$ cat src/rtl/instruction_loader.sv
// -----------------------------------------------------------------------------
// instruction_loader
//
// Boot-time writer for the instruction RAM. It takes a framed byte stream from
// the UART/debug link, builds 16-bit instruction words and writes them to
// consecutive RAM addresses. The core is held in reset until a whole image,
// checksum included, has been received and verified.
//
// Frame: COUNT_LO, COUNT_HI (word count N), N x {WORD_LO, WORD_HI}, CHK.
// CHK is the modulo-256 sum of every byte before it, count bytes included.
//
// Ports
//   clk          system clock
//   async_rst_n  asynchronous active-low reset
//   ByteValid    input byte present
//   ByteData     input byte
//   ByteReady    loader can take a byte (a byte moves when Valid && Ready)
//   Start        one-cycle re-arm request, only honoured in DONE / ERROR
//   InstWrEn     instruction RAM write strobe (one cycle per word)
//   InstWrAddr   instruction RAM write address
//   InstWrData   instruction RAM write data
//   CoreHold     keeps the core in reset while high
//   LoadDone     image loaded and checksum verified
//   LoadError    frame rejected
//   ErrorCode    0 none, 1 checksum, 2 oversize, 3 timeout
// -----------------------------------------------------------------------------
module instruction_loader #(
  parameter int ADDR_WIDTH     = 10,
  parameter int START_ADDR     = 0,
  parameter int TIMEOUT_CYCLES = 65535
) (
  input  logic                  clk,
  input  logic                  async_rst_n,
  input  logic                  ByteValid,
  input  logic [7:0]            ByteData,
  output logic                  ByteReady,
  input  logic                  Start,
  output logic                  InstWrEn,
  output logic [ADDR_WIDTH-1:0] InstWrAddr,
  output logic [15:0]           InstWrData,
  output logic                  CoreHold,
  output logic                  LoadDone,
  output logic                  LoadError,
  output logic [1:0]            ErrorCode
);

  typedef enum logic [2:0] {
    S_CNT_LO,
    S_CNT_HI,
    S_DATA_LO,
    S_DATA_HI,
    S_WRITE,
    S_CHECK,
    S_DONE,
    S_ERROR
  } state_e;

  typedef enum logic [1:0] {
    ERR_NONE     = 2'd0,
    ERR_CHECKSUM = 2'd1,
    ERR_OVERSIZE = 2'd2,
    ERR_TIMEOUT  = 2'd3
  } err_e;

  // Largest word count that still fits between START_ADDR and the top of RAM.
  localparam int unsigned MAX_WORDS = (1 << ADDR_WIDTH) - START_ADDR;

  localparam int TW = (TIMEOUT_CYCLES > 1) ? $clog2(TIMEOUT_CYCLES + 1) : 1;
  localparam logic [TW-1:0]         TIMEOUT_LIMIT = TW'(TIMEOUT_CYCLES);
  localparam logic [ADDR_WIDTH-1:0] ADDR_FIRST    = ADDR_WIDTH'(START_ADDR);
  localparam logic [ADDR_WIDTH-1:0] ADDR_LAST     = '1;

  state_e                  state_q,   state_d;
  err_e                    err_q,     err_d;
  logic [7:0]              lo_q,      lo_d;      // count low byte / word low byte
  logic [7:0]              sum_q,     sum_d;     // running checksum
  logic [15:0]             count_q,   count_d;   // words still to be written
  logic [ADDR_WIDTH-1:0]   addr_q,    addr_d;
  logic [15:0]             wdata_q,   wdata_d;
  logic [TW-1:0]           timer_q,   timer_d;
  logic                    started_q, started_d;

  logic        accept;
  logic        timed;
  logic        timeout_hit;
  logic [15:0] count_n;

  assign ByteReady = state_q inside {S_CNT_LO, S_CNT_HI, S_DATA_LO, S_DATA_HI, S_CHECK};
  assign accept    = ByteValid && ByteReady;
  assign count_n   = {ByteData, lo_q};

  // Idle timer only runs while a frame is in flight and a byte is expected.
  assign timed       = started_q && (state_q inside {S_CNT_HI, S_DATA_LO, S_DATA_HI, S_CHECK});
  // A byte arriving on the limit cycle wins, hence the !accept term.
  assign timeout_hit = (TIMEOUT_CYCLES != 0) && timed && !accept && (timer_q == TIMEOUT_LIMIT);

  // NOTE: every register is driven with <= here so all state updates see the
  // pre-edge values, whatever order the simulator evaluates processes in.
  always_ff @(posedge clk or negedge async_rst_n) begin
    if (!async_rst_n) begin
      state_q   <= S_CNT_LO;
      err_q     <= ERR_NONE;
      lo_q      <= '0;
      sum_q     <= '0;
      count_q   <= '0;
      addr_q    <= ADDR_FIRST;
      wdata_q   <= '0;
      timer_q   <= '0;
      started_q <= 1'b0;
    end else begin
      state_q   <= state_d;
      err_q     <= err_d;
      lo_q      <= lo_d;
      sum_q     <= sum_d;
      count_q   <= count_d;
      addr_q    <= addr_d;
      wdata_q   <= wdata_d;
      timer_q   <= timer_d;
      started_q <= started_d;
    end
  end

  always_comb begin
    // NOTE: each _d starts as a copy of its _q so no path through the case
    // below leaves a signal unassigned, which would infer a latch.
    state_d   = state_q;
    err_d     = err_q;
    lo_d      = lo_q;
    sum_d     = sum_q;
    count_d   = count_q;
    addr_d    = addr_q;
    wdata_d   = wdata_q;
    timer_d   = timer_q;
    started_d = started_q;

    if (accept) begin
      timer_d = '0;
    end else if (timed && (timer_q != TIMEOUT_LIMIT)) begin
      timer_d = timer_q + TW'(1);
    end

    unique case (state_q)
      S_CNT_LO: begin
        if (accept) begin
          lo_d      = ByteData;
          sum_d     = sum_q + ByteData;
          started_d = 1'b1;
          state_d   = S_CNT_HI;
        end
      end

      S_CNT_HI: begin
        if (accept) begin
          sum_d = sum_q + ByteData;
          if ({16'd0, count_n} > MAX_WORDS) begin
            state_d = S_ERROR;
            err_d   = ERR_OVERSIZE;
          end else if (count_n == 16'd0) begin
            state_d = S_CHECK;
          end else begin
            count_d = count_n;
            state_d = S_DATA_LO;
          end
        end
      end

      S_DATA_LO: begin
        if (accept) begin
          lo_d    = ByteData;
          sum_d   = sum_q + ByteData;
          state_d = S_DATA_HI;
        end
      end

      S_DATA_HI: begin
        if (accept) begin
          wdata_d = {ByteData, lo_q};
          sum_d   = sum_q + ByteData;
          state_d = S_WRITE;
        end
      end

      // Strobe cycle: address holds during the strobe and advances after it.
      // The oversize check means a write at ADDR_LAST is always the last one,
      // so holding there keeps the address from wrapping.
      S_WRITE: begin
        count_d = count_q - 16'd1;
        if (addr_q != ADDR_LAST) begin
          addr_d = addr_q + ADDR_WIDTH'(1);
        end
        state_d = (count_q == 16'd1) ? S_CHECK : S_DATA_LO;
      end

      S_CHECK: begin
        if (accept) begin
          if (ByteData == sum_q) begin
            state_d = S_DONE;
          end else begin
            state_d = S_ERROR;
            err_d   = ERR_CHECKSUM;
          end
        end
      end

      S_DONE, S_ERROR: begin
        if (Start) begin
          state_d   = S_CNT_LO;
          err_d     = ERR_NONE;
          sum_d     = '0;
          count_d   = '0;
          addr_d    = ADDR_FIRST;
          timer_d   = '0;
          started_d = 1'b0;
        end
      end

      default: state_d = S_CNT_LO;
    endcase

    if (timeout_hit) begin
      state_d = S_ERROR;
      err_d   = ERR_TIMEOUT;
    end
  end

  assign InstWrEn   = (state_q == S_WRITE);
  assign InstWrAddr = addr_q;
  assign InstWrData = wdata_q;
  assign CoreHold   = (state_q != S_DONE);
  assign LoadDone   = (state_q == S_DONE);
  assign LoadError  = (state_q == S_ERROR);
  assign ErrorCode  = err_q;

endmodule

$ cat config.mk
export PLATFORM = asap7
export DESIGN_NAME = instruction_loader
export DESIGN_NICKNAME = d
export VERILOG_FILES = /design/src/rtl/instruction_loader.sv
export SDC_FILE = /design/constraint.sdc
export NUM_CORES = 1
export LEC_CHECK = 0
export ABC_AREA = 1
export ABC_CLOCK_PERIOD_IN_PS = 420
export BUFFER_PORTS_ARGS = -buffer_cell BUFx2_ASAP7_75t_R
export CAP_MARGIN = 20
export CORE_ASPECT_RATIO = 0.7
export CORE_MARGIN = 1
export CORE_UTILIZATION = 45
export CORNER = TC
export DETAILED_ROUTE_END_ITERATION = 7
export PLACE_DENSITY_LB_ADDON = 0.2
export SKIP_CTS_REPAIR_TIMING = 1
export SLEW_MARGIN = 20
export SYNTH_ARGS = -nofsm -noshare
export SYNTH_HDL_FRONTEND = slang
export SYNTH_SLANG_ARGS = --single-unit
$ cat constraint.sdc
# times in ps, capacitances in fF
create_clock -name clk -period 420 [get_ports clk]
set_input_delay 63 -clock clk [delete_from_list [all_inputs] [get_ports clk]]
set_output_delay 63 -clock clk [all_outputs]
set_load 10 [all_outputs]
After elaboration in Yosys (flattened, before gate mapping)
Index checks and enable logic that the tools add are counted.
{"block": "totals", "output_inout_bits": 33, "inputBits": 12, "reg_bits": 80}
{"block": "op_classes", "eq_ne": 28, "muxes": 37, "addsub": 4, "order_cmp": 1, "n_reduce_logical": 26}
{"cell": "16-bit two-way mux", "count": 8}
{"cell": "16-bit case mux with 3 select lines", "count": 1}
{"cell": "3-bit two-way mux", "count": 10}
{"cell": "3-bit inequality test, second input constant", "count": 8}
{"cell": "3-bit case mux with 7 select lines", "count": 1}
{"cell": "10-bit two-way mux", "count": 2}
{"cell": "10-bit case mux with 2 select lines", "count": 1}
{"cell": "16-bit by 1-bit adder with 16-bit output, second input constant", "count": 1}
{"cell": "16-bit by 1-bit equality test with 1-bit output, second input constant", "count": 1}
{"cell": "16-bit equality test, second input constant", "count": 1}
{"cell": "16-bit by 11-bit greater-than comparator with 1-bit output, second input constant", "count": 1}
{"cell": "16-bit zero test", "count": 1}
{"cell": "8-bit two-way mux", "count": 2}
{"cell": "16-bit inequality test, second input constant", "count": 1}
{"cell": "8-bit case mux with 2 select lines", "count": 1}
{"cell": "16-bit by 1-bit subtractor with 16-bit output, second input constant", "count": 1}
{"cell": "3-bit equality test, second input constant", "count": 4}
{"cell": "2-bit two-way mux", "count": 6}
{"cell": "6-bit AND reduction", "count": 2}
{"cell": "10-bit by 1-bit adder with 10-bit output, second input constant", "count": 1}
{"cell": "10-bit inequality test, second input constant", "count": 1}
{"cell": "2-bit inequality test, second input constant", "count": 5}
{"cell": "3-bit AND reduction", "count": 3}
{"cell": "8-bit adder", "count": 1}
{"cell": "19 further kinds", "count": 32}

Longest topological paths before layout
Gate-level depths: netlist of the first run.
{"block": "depth", "depth_word": 8, "mapped_depth": 10, "mapped_depth_nobuf": 10}

Worst setup path before layout of the first run
OpenSTA, ideal clock, no wires.
{"block": "synth_path", "path_type": "reg-to-reg", "from": "reg addr_q[0], in the netlist InstWrAddr[0]", "to": "reg addr_q[9], in the netlist InstWrAddr[9]", "synth_period_minus_slack_ps": 303.4, "setup_slack_ps": 116.6, "stages_incl_launch_ff": 9, "setup_time_ps": 24.9, "t_arrival_ps": 278.5, "cell_sequence": "DFFASRHQNx1 > NOR2x2 > NAND2x2 > NOR3x1 > NAND3x1 > OAI21x1 > NOR2x2 > INVx4 > OAI21x1"}
{"block": "synth_via", "elab_chain_len": 3, "elab_cells_between_ends": 6, "classes_between": "add/sub: 1; eq/ne: 2; mux: 2; reduce/logical: 1"}
{"item": "start: declaration", "line": "78", "text": "logic [ADDR_WIDTH-1:0] addr_q, addr_d;"}
{"item": "start signal: assignment", "line": "116", "text": "addr_q <= addr_d;"}
{"item": "10-bit by 1-bit adder with 10-bit output or 10-bit inequality test (tied branches)", "line": "189, 188"}
{"item": "10-bit two-way mux or 2-bit by 1-bit inequality test with 1-bit output (tied branches)"}
{"item": "10-bit case mux with 2 select lines or 3-bit AND reduction (tied branches)"}
Several ways; a longest one is shown, not always the timed one. The select of a mux whose other input is x is not followed.
A chain may end at the register's enable or synchronous reset.

Final worst setup path of the first run
{"block": "layout_path", "from": "reg state_q[2]", "to": "out InstWrEn"}
{"block": "layout_via", "elab_chain_len": 1}
{"item": "start: declaration", "line": "73", "text": "state_e state_q, state_d;"}
{"item": "start signal: assignment", "line": "111", "text": "state_q <= state_d;"}
{"item": "3-bit equality test", "line": "226", "text": "assign InstWrEn = (state_q == S_WRITE);"}
{"item": "end: declaration", "line": "38", "text": "output logic InstWrEn,"}
Every way passes these cells.

==> flow_summary.yaml, run 1 <==
status:
  outcome: "completed"
route:
  drt_pre_antenna_iters: 3
  wl_per_cell_microns: 1.892
  drt_wl_total_mm: 1.523
  drt_first_iter_violations: 126
  vias: 5509
  drc_errors: 0
  vias_per_cell: 6.843
  drtAntennaViolNets: 0
layout:
  fill_cells: 945
  layout-drive-gt1-share: 0.1972
  finalInstanceArea_sq_um: 88.66
  fin_nets: 734
  final_util: 0.5224
  area_growth_syn_to_layout_pct: 13.07
  seq_area_sq_um: 30.33
  multiInputGateArea_sq_um: 41.93
  antenna_cells: 0
floorplan:
  ios: 45
  dieArea_sq_um: 231.9
  start_util: 0.4620
  num_rows: 40
  coreArea_sq_um: 169.7
  die_x_microns: 17.78
  die_y_microns: 13.04
run:
  cap_violations: 0
yosys:
  yosys_warnings: 1
  async_flop_share: 1.000
  yosysSeqAreaShare: 0.3868
  synthFlopType: "DFFASRHQNx1"
  netlist-cell-type-count: 37
  yosysMostFrequentCell: "INVx1"
  netlist_top_cells_area: "DFFASRHQNx1 (39%), OAI21x1 (11%), NOR2x1 (8.8%)"
  avgSynthCellArea_sq_um: 0.1316
  synth_top_cells_by_count: "INVx1 (92), DFFASRHQNx1 (80), NOR2x1 (79)"
  syn_area_sq_um: 78.41
  synthCells: 596
  ys_seq_elements: 80
  yosysTopAreaCellShare: 0.3868
  yosys.area.top_type: "DFFASRHQNx1"
clock_tree:
  clkTransAtPathRegs_ps: 29
  cts_tree: "done"
  cts_made_buffers: 9
  cts_sinks: 80
  htree_levels: 3
  root_buffer: "BUFx4"
  clk_path_buf_depth: 2
  clock_latency_ps: 67
grt:
  grt_max_degree: 81
  grtUsageTotal: 0.08350
  grt_pass1_vias: 4956
  grt_pass1_wl_mm: 2.506
  overflow: 0
placement:
  place_area_sq_um: 86.55
  gp_congestion: 0.5809
  post-place-ws_ps: 86.64
  port-buffer-count: 44
  hpwl_mm: 1.178
pwr:
  p_sw_w: 0.0008044
  seqPwrFrac: 0.277
  clockPowerShare: 0.099
  comb_power_share: 0.624
  peakVddDrop_uv: 6050
  total_leakage_power_nw: 57.39
  p_int_w: 0.0006729
  switching_share: 0.5445
  p_total_w: 0.001477
  powerDensity_nw_per_um2: 16660
sta:
  max_freq_mhz: 2475
  finalMaxSlewViolations: 0
  rsz0062_at_grt: "false"
  fin_worst_skew_ps: 4.774
  fin_crit_sh: 0.9621
  relSlewSlack: 0.4417
  finalSetupViolations: 0
  tightest_slew_ps: 178.6
  period_needed_ps: 404.1
  finalHoldViolCount: 0
  finalSetupTns_ps: 0
  setup_slack_ps: 15.92
hold_path:
  hold_path_class: "in -> async"
worst_setup_path:
  cpPeakStageDelay_ps: 100
  crit_slowest_cell: "DFFASRHQNx1"
  endpoint: "InstWrEn"
  cp_cell_sequence: "INVx2 > NAND2x2 > INVx1 > BUFx2"
  rr_worst_depth: 7
  r2r_slack_ps: 78
  timing.rr.end: "timer_q[2]$_DFF_PN0_"
  start_kind: "flip-flop"
  cp-end-kind: "primary output"
  critical_path_arrival_ps: 341
  cp_max_fo: 10
  crit_required_ps: 357
  startpoint: "state_q[2]$_DFFE_PN0P_"
  criticalPathCategory: "reg -> out"
  r2r_start: "state_q[2]$_DFFE_PN0P_"
## power groups by stage
stage	Combinational (W)	Sequential (W)	Clock, W
after floorplan	0.000829	0.000394	0
after global placement	0.000918	0.000414	0
after detailed placement	0.000922	0.000416	0
after CTS	0.000926	0.000409	0.000149
after global routing	0.000965	0.000417	0.000156
final	0.000923	0.000409	0.000146
## final cells by class
cell class              count  share of cell area
well taps                  80             0.02631
tie cells                  80             0.03947
flip-flops and latches     80              0.3420
repair buffers             51             0.04374
multi-input cells         398              0.4729
inverters                 100             0.05164
clock buffers               9             0.01036
clock inverters             7             0.01348
## stage by stage
| stage | instances | hold slack (ps) |
|---|---|---|
| 4_1_cts | 805 | 19.94 |
| 2_1_floorplan | 675 | 41.84 |
| 3_5_place_dp | 789 | 60.66 |
| 3_3_place_gp | 789 | 60.49 |
| 5_1_grt | 805 | 17.71 |
| 6_report | 805 | 15.81 |
## metal layers
layer  wire length [microns]  track usage
M2                       662       0.2152
M3                       693       0.1544
M4                       143      0.02499
M5                        24      0.01467
M6                         0            0
M7                         0            0
## logic make-up after synthesis
| group | share of synthesized area |
|---|---|
| AND/OR/NAND/NOR | 0.2542 |
| AO/OA/AOI/OAI | 0.2386 |
| buffers and inverters | 0.07791 |
| flip-flops | 0.3868 |
| XOR/XNOR | 0.03682 |
| adder cells (fa/ha/maj) | 0.005206 |
| other | 0.0005578 |
## state kept, by name, indices dropped and copies added, names as in the netlist
signal,flops
InstWrData,16
count_q,16
timer_q,16
InstWrAddr,10
lo_q,8
sum_q,8
state_q,3
ErrorCode,2
started_q,1
## worst max-delay path: cells and delay by family, from the launching register on
| family | cells | cell delay, ps |
|---|---|---|
| buffers and inverters | 3 | 150 |
| flip-flops | 1 | 100 |
| AND/OR/NAND/NOR | 1 | 21 |
## worst min path at each step
| stage | startpoint | endpoint | slack, ps | cells past startpoint |
|---|---|---|---|---|
| floorplan | async_rst_n | ErrorCode[0]$_DFFE_PN0P_ | 42 | 0 |
| global placement | timer_q[14]$_DFF_PN0_ | timer_q[14]$_DFF_PN0_ | 60 | 1 |
| detailed placement | timer_q[14]$_DFF_PN0_ | timer_q[14]$_DFF_PN0_ | 61 | 1 |
| CTS | ByteData[4] | lo_q[4]$_DFFE_PN0P_ | 20 | 2 |
| global route | ByteData[4] | lo_q[4]$_DFFE_PN0P_ | 18 | 2 |
| finish | async_rst_n | InstWrData[15]$_DFFE_PN0P_ | 16 | 2 |
## layout by cell type, fill, tap and decap left out, types with 7 or more instances in the layout
master | netlist | final
AND2x2 | 20 | 20
AND3x1 | 12 | 12
AO21x1 | 45 | 45
AOI21x1 | 21 | 21
AOI22x1 | 7 | 7
BUFx2 | 9 | 44
BUFx4 | 0 | 9
DFFASRHQNx1 | 80 | 80
INVx1 | 92 | 92
NAND2x1 | 58 | 58
NAND2x2 | 7 | 7
NOR2x1 | 79 | 79
OA21x2 | 10 | 10
OAI21x1 | 72 | 72
OR3x1 | 9 | 9
TIEHIx1 | 1 | 80
XNOR2x2 | 10 | 10
XOR2x2 | 8 | 8
Note: power is estimated with default switching activity, not from simulation.
==> inputs of run 2 (changes only) <==
--- a/config.mk
+++ b/config.mk
@@ -7,13 +7,13 @@
 export LEC_CHECK = 0
 export ABC_AREA = 1
 export ABC_CLOCK_PERIOD_IN_PS = 420
-export BUFFER_PORTS_ARGS = -buffer_cell BUFx2_ASAP7_75t_R
 export CAP_MARGIN = 20
 export CORE_ASPECT_RATIO = 0.7
 export CORE_MARGIN = 1
 export CORE_UTILIZATION = 45
 export CORNER = TC
 export DETAILED_ROUTE_END_ITERATION = 7
+export DONT_BUFFER_PORTS = 1
 export PLACE_DENSITY_LB_ADDON = 0.2
 export SKIP_CTS_REPAIR_TIMING = 1
 export SLEW_MARGIN = 20
==> flow_summary.yaml, run 2 (same netlist as run 1, synthesis figures left out) <==
grt:
  grt_pass1_wl_mm: 2.386
  grtUsageTotal: 0.08015
  grt_pass1_vias: 4837
  overflow: 0
  grt_max_degree: 81
worst_setup_path:
  timing.rr.end: "count_q[10]$_DFFE_PN0P_"
  start_kind: "flip-flop"
  r2r_slack_ps: 61
  crit_buf_inv: 1
  cp_cell_sequence: "NOR2x2 > AND2x2 > INVx1"
  critical_path_cell_count: 3
  critical_path_arrival_ps: 322
  endpoint: "CoreHold"
  startpoint: "state_q[2]$_DFFE_PN0P_"
  r2r_start: "state_q[2]$_DFFE_PN0P_"
  criticalPathCategory: "reg -> out"
  crit_slowest_cell: "DFFASRHQNx1"
  crit_required_ps: 357
  cp-end-kind: "primary output"
  rr_worst_depth: 7
  cp_max_fo: 9
  crit_family: "flip-flops"
  cpPeakStageDelay_ps: 100
floorplan:
  die_x_microns: 17.78
  start_util: 0.4620
  ios: 45
  num_rows: 40
  coreArea_sq_um: 169.7
  dieArea_sq_um: 231.9
  die_y_microns: 13.04
sta:
  fin_worst_skew_ps: 4.765
  max_freq_mhz: 2600
  finalMaxSlewViolations: 0
  finalHoldViolCount: 0
  fin_crit_sh: 0.9157
  period_needed_ps: 384.6
  finalSetupTns_ps: 0
  tightest_slew_ps: 144.4
  finalSetupViolations: 0
  relSlewSlack: 0.5487
  rsz0062_at_grt: "false"
  setup_slack_ps: 35.42
placement:
  gp_congestion: 0.5556
  port-buffer-count: 0
  hpwl_mm: 1.119
  post-place-ws_ps: 60.01
route:
  drt_pre_antenna_iters: 4
  vias: 5133
  drt_first_iter_violations: 130
  vias_per_cell: 6.684
  wl_per_cell_microns: 1.910
  drc_errors: 0
  drt_wl_total_mm: 1.467
  drtAntennaViolNets: 0
clock_tree:
  clk_path_buf_depth: 2
  cts_sinks: 80
  cts_made_buffers: 9
  htree_levels: 3
  clkTransAtPathRegs_ps: 28
  root_buffer: "BUFx4"
  clock_latency_ps: 67
  cts_tree: "done"
pwr:
  total_leakage_power_nw: 54.49
  powerDensity_nw_per_um2: 16700
  peakVddDrop_uv: 5800
layout:
  area_growth_syn_to_layout_pct: 9.502
  layout-drive-gt1-share: 0.1541
  fin_nets: 697
  antenna_cells: 0
  final_common_cell: "INVx1"
  layout_common_cells: "INVx1 (92), DFFASRHQNx1 (80), TIEHIx1 (80)"
hold_path:
  hold_path_class: "in -> async"
status:
  outcome: "completed"
run:
  cap_violations: 0
==> run 2: how the worst min path moves through the flow <==
stage                     cells past startpoint  slack, ps                          to
after floorplan                               0         42    ErrorCode[0]$_DFFE_PN0P_
after global placement                        0         44   InstWrData[4]$_DFFE_PN0P_
after detailed placement                      0         44   InstWrData[4]$_DFFE_PN0P_
after CTS                                     0        -33   InstWrData[4]$_DFFE_PN0P_
after global routing                          1        0.6   InstWrData[5]$_DFFE_PN0P_
final                                         1          1  InstWrData[14]$_DFFE_PN0P_
==> run 2: stage by stage <==
| stage | instance area [sq um] | util | cells | total power [W] | hold slack (ps) |
|---|---|---|---|---|---|
| 6_report | 85.86 | 0.5059 | 768 | 0.001434 | 1.121 |
| 3_3_place_gp | 83.46 | 0.4918 | 747 | 0.001284 | 44.23 |
| 4_1_cts | 85.40 | 0.5032 | 763 | 0.001438 | -33.21 |
| 2_1_floorplan | 81.87 | - | 675 | 0.001223 | 41.84 |
| 5_1_grt | 85.86 | 0.5059 | 768 | 0.001496 | 0.6382 |
| 3_5_place_dp | 83.46 | 0.4918 | 747 | 0.001293 | 43.78 |
==> run 2: layout make-up <==
class,count,area (sq um)
fill,897,83.85
multi-input combinational,398,41.93
sequential,80,30.33
inverter,100,4.578
tie,80,3.499
tap,80,2.333
timing repair buffer,14,1.254
clock buffer,10,1.123
clock inverter,6,0.8165
==> run 2: where the power goes <==
part	total, W	switching [W]	leakage, nW	internal, W
logic	0.000879	0.000602	39.6	0.000277
registers	0.000409	0.0000920	12.7	0.000317
clock network	0.000146	0.0000890	2.14	0.0000573
==> run 2: layer usage <==
layer	up-vias	track usage	wire [microns]
M1	1994	-	-
M2	2870	0.1882	608
M3	239	0.1533	676
M4	30	0.03315	145
M5	0	0.01847	37
M6	0	0	0
M7	-	0	0
==> inputs of run 3 (changes only) <==
--- a/config.mk
+++ b/config.mk
@@ -6,11 +6,10 @@
 export NUM_CORES = 1
 export LEC_CHECK = 0
 export ABC_AREA = 1
-export ABC_CLOCK_PERIOD_IN_PS = 420
 export CAP_MARGIN = 20
 export CORE_ASPECT_RATIO = 0.7
 export CORE_MARGIN = 1
-export CORE_UTILIZATION = 45
+export CORE_UTILIZATION = 30
 export CORNER = TC
 export DETAILED_ROUTE_END_ITERATION = 7
 export DONT_BUFFER_PORTS = 1
==> constraint.sdc (replaced) <==
# times in ps, capacitances in fF
create_clock -name clk -period 420 [get_ports clk]
set_input_delay 63 -clock clk [delete_from_list [all_inputs] [get_ports clk]]
set_output_delay 63 -clock clk [all_outputs]
set_load 0.5 [all_outputs]
==> flow_summary.yaml, run 3 (same netlist as run 1, synthesis figures left out) <==
worst_setup_path:
  timing.rr.end: "timer_q[8]$_DFF_PN0_"
  cp_cell_sequence: "INVx2 > NAND2x2 > INVx1 > BUFx3"
  crit_required_ps: 357
  critical_path_arrival_ps: 296
  crit_slowest_cell: "DFFASRHQNx1"
  start_kind: "flip-flop"
  cp-end-kind: "primary output"
  cp_max_fo: 12
  criticalPathCategory: "reg -> out"
  cpPeakStageDelay_ps: 100
  r2r_start: "state_q[2]$_DFFE_PN0P_"
  rr_worst_depth: 7
  r2r_slack_ps: 80
layout:
  fill_cells: 1223
  layout_common_cells: "INVx1 (92), DFFASRHQNx1 (80), TIEHIx1 (80)"
  finalNonFillerCells: 784
  area_growth_syn_to_layout_pct: 10.19
  finalInstanceArea_sq_um: 86.40
  multiInputGateArea_sq_um: 41.93
  seq_area_sq_um: 30.33
  final_common_cell: "INVx1"
  fin_nets: 695
  layout-drive-gt1-share: 0.1516
  antenna_cells: 0
  final_util: 0.3388
floorplan:
  dieArea_sq_um: 331.1
  die_x_microns: 21.32
  start_util: 0.3074
  die_y_microns: 15.53
  ios: 45
  num_rows: 49
  coreArea_sq_um: 255.0
grt:
  grt_max_degree: 81
  overflow: 0
  grt_pass1_vias: 4769
  grt_pass1_wl_mm: 2.592
  grtUsageTotal: 0.06226
clock_tree:
  cts_made_buffers: 9
  clk_path_buf_depth: 2
  htree_levels: 3
  clock_latency_ps: 70
  clkTransAtPathRegs_ps: 28
  cts_sinks: 80
  root_buffer: "BUFx4"
  cts_tree: "done"
hold_path:
  hold_end: "sum_q[2]$_DFFE_PN0P_"
  hold_path_class: "in -> reg"
  worstHoldPathCells: 2
  hp-start: "ByteData[2]"
sta:
  max_freq_mhz: 2783
  finalHoldViolCount: 0
  period_needed_ps: 359.3
  fin_worst_skew_ps: 6.144
  relSlewSlack: 0.4698
  finalSetupTns_ps: 0
  fin_crit_sh: 0.8555
  finalMaxSlewViolations: 0
  finalSetupViolations: 0
  rsz0062_at_grt: "false"
  tightest_slew_ps: 169.6
  setup_slack_ps: 60.68
route:
  drt_pre_antenna_iters: 4
  wl_per_cell_microns: 2.119
  drtAntennaViolNets: 0
  drt_first_iter_violations: 115
  vias_per_cell: 6.657
  vias: 5219
  drt_wl_total_mm: 1.661
  drc_errors: 0
pwr:
  comb_power_share: 0.564
  clockPowerShare: 0.116
  peakVddDrop_uv: 2718
  switching_share: 0.4965
  powerDensity_nw_per_um2: 14820
  seqPwrFrac: 0.320
  p_sw_w: 0.0006357
  total_leakage_power_nw: 54.05
  p_int_w: 0.0006445
run:
  cap_violations: 0
placement:
  gp_congestion: 0.5898
  place_area_sq_um: 83.72
  port-buffer-count: 0
  hpwl_mm: 1.253
  post-place-ws_ps: 85.43
  dpl.cell_count: 762
status:
  outcome: "completed"
run 3: cell count changes in the layout (fill, tap and decap cells not counted):
| cell | delta |
|---|---|
| BUFx3 | -3 |
| BUFx2 | +1 |
| CKINVDCx6p67 | +1 |
| INVx3 | +1 |
| INVx5 | -1 |
| INVx6 | -1 |
run 3: how the worst max path moves through the flow:
stage | startpoint | endpoint | slack [ps] | cells past startpoint
2_1_floorplan | InstWrAddr[0]$_DFFE_PN0P_ | InstWrAddr[9]$_DFFE_PN0P_ | 120 | 8
3_3_place_gp | state_q[2]$_DFFE_PN0P_ | timer_q[6]$_DFF_PN0_ | 94 | 7
3_5_place_dp | state_q[2]$_DFFE_PN0P_ | timer_q[2]$_DFF_PN0_ | 85 | 7
4_1_cts | state_q[2]$_DFFE_PN0P_ | InstWrEn | 58 | 4
5_1_grt | state_q[2]$_DFFE_PN0P_ | InstWrEn | 44 | 4
6_report | state_q[2]$_DFFE_PN0P_ | InstWrEn | 61 | 4
run 3: metal layers:
layer | vias up | wire [microns] | part of all wire | GRT usage
M3 | 191 | 718 | 0.43 | 0.1073
M5 | 0 | 43 | 0.026 | 0.01608
M2 | 3001 | 784 | 0.47 | 0.1606
M4 | 37 | 114 | 0.069 | 0.02325
M6 | 0 | 0 | 0 | 0
M1 | 1990 | - | - | -
M7 | - | 0 | 0 | 0
run 3: cell type report:
type / count / share of cell area
clock buffer: 10 / 0.01299
tie: 80 / 0.04050
inverter: 100 / 0.05299
multi-input combinational: 398 / 0.4853
timing repair buffer: 12 / 0.01232
sequential: 80 / 0.3510
clock inverter: 6 / 0.01181
tap: 98 / 0.03307
run 3: critical path: cells and delay by family (launching register included):
kind | cells | cell delay (ps)
AND/OR/NAND/NOR | 1 | 32
buffers and inverters | 3 | 92
flip-flops | 1 | 100
run 3: power groups by stage:
stage	combinational [W]	sequential, W	clock [W]
4_1_cts	0.000722	0.000409	0.000154
5_1_grt	0.000765	0.000416	0.000161
2_1_floorplan	0.000670	0.000394	0
3_3_place_gp	0.000714	0.000415	0
6_report	0.000721	0.000410	0.000149
3_5_place_dp	0.000720	0.000416	0
run 3: stage by stage:
| stage | power, W | hold WS [ps] |
|---|---|---|
| 5_1_grt | 0.001341 | 2.284 |
| 4_1_cts | 0.001286 | -33.36 |
| 3_3_place_gp | 0.001128 | 46.56 |
| 2_1_floorplan | 0.001064 | 41.84 |
| 6_report | 0.001280 | 8.385 |
| 3_5_place_dp | 0.001137 | 45.24 |
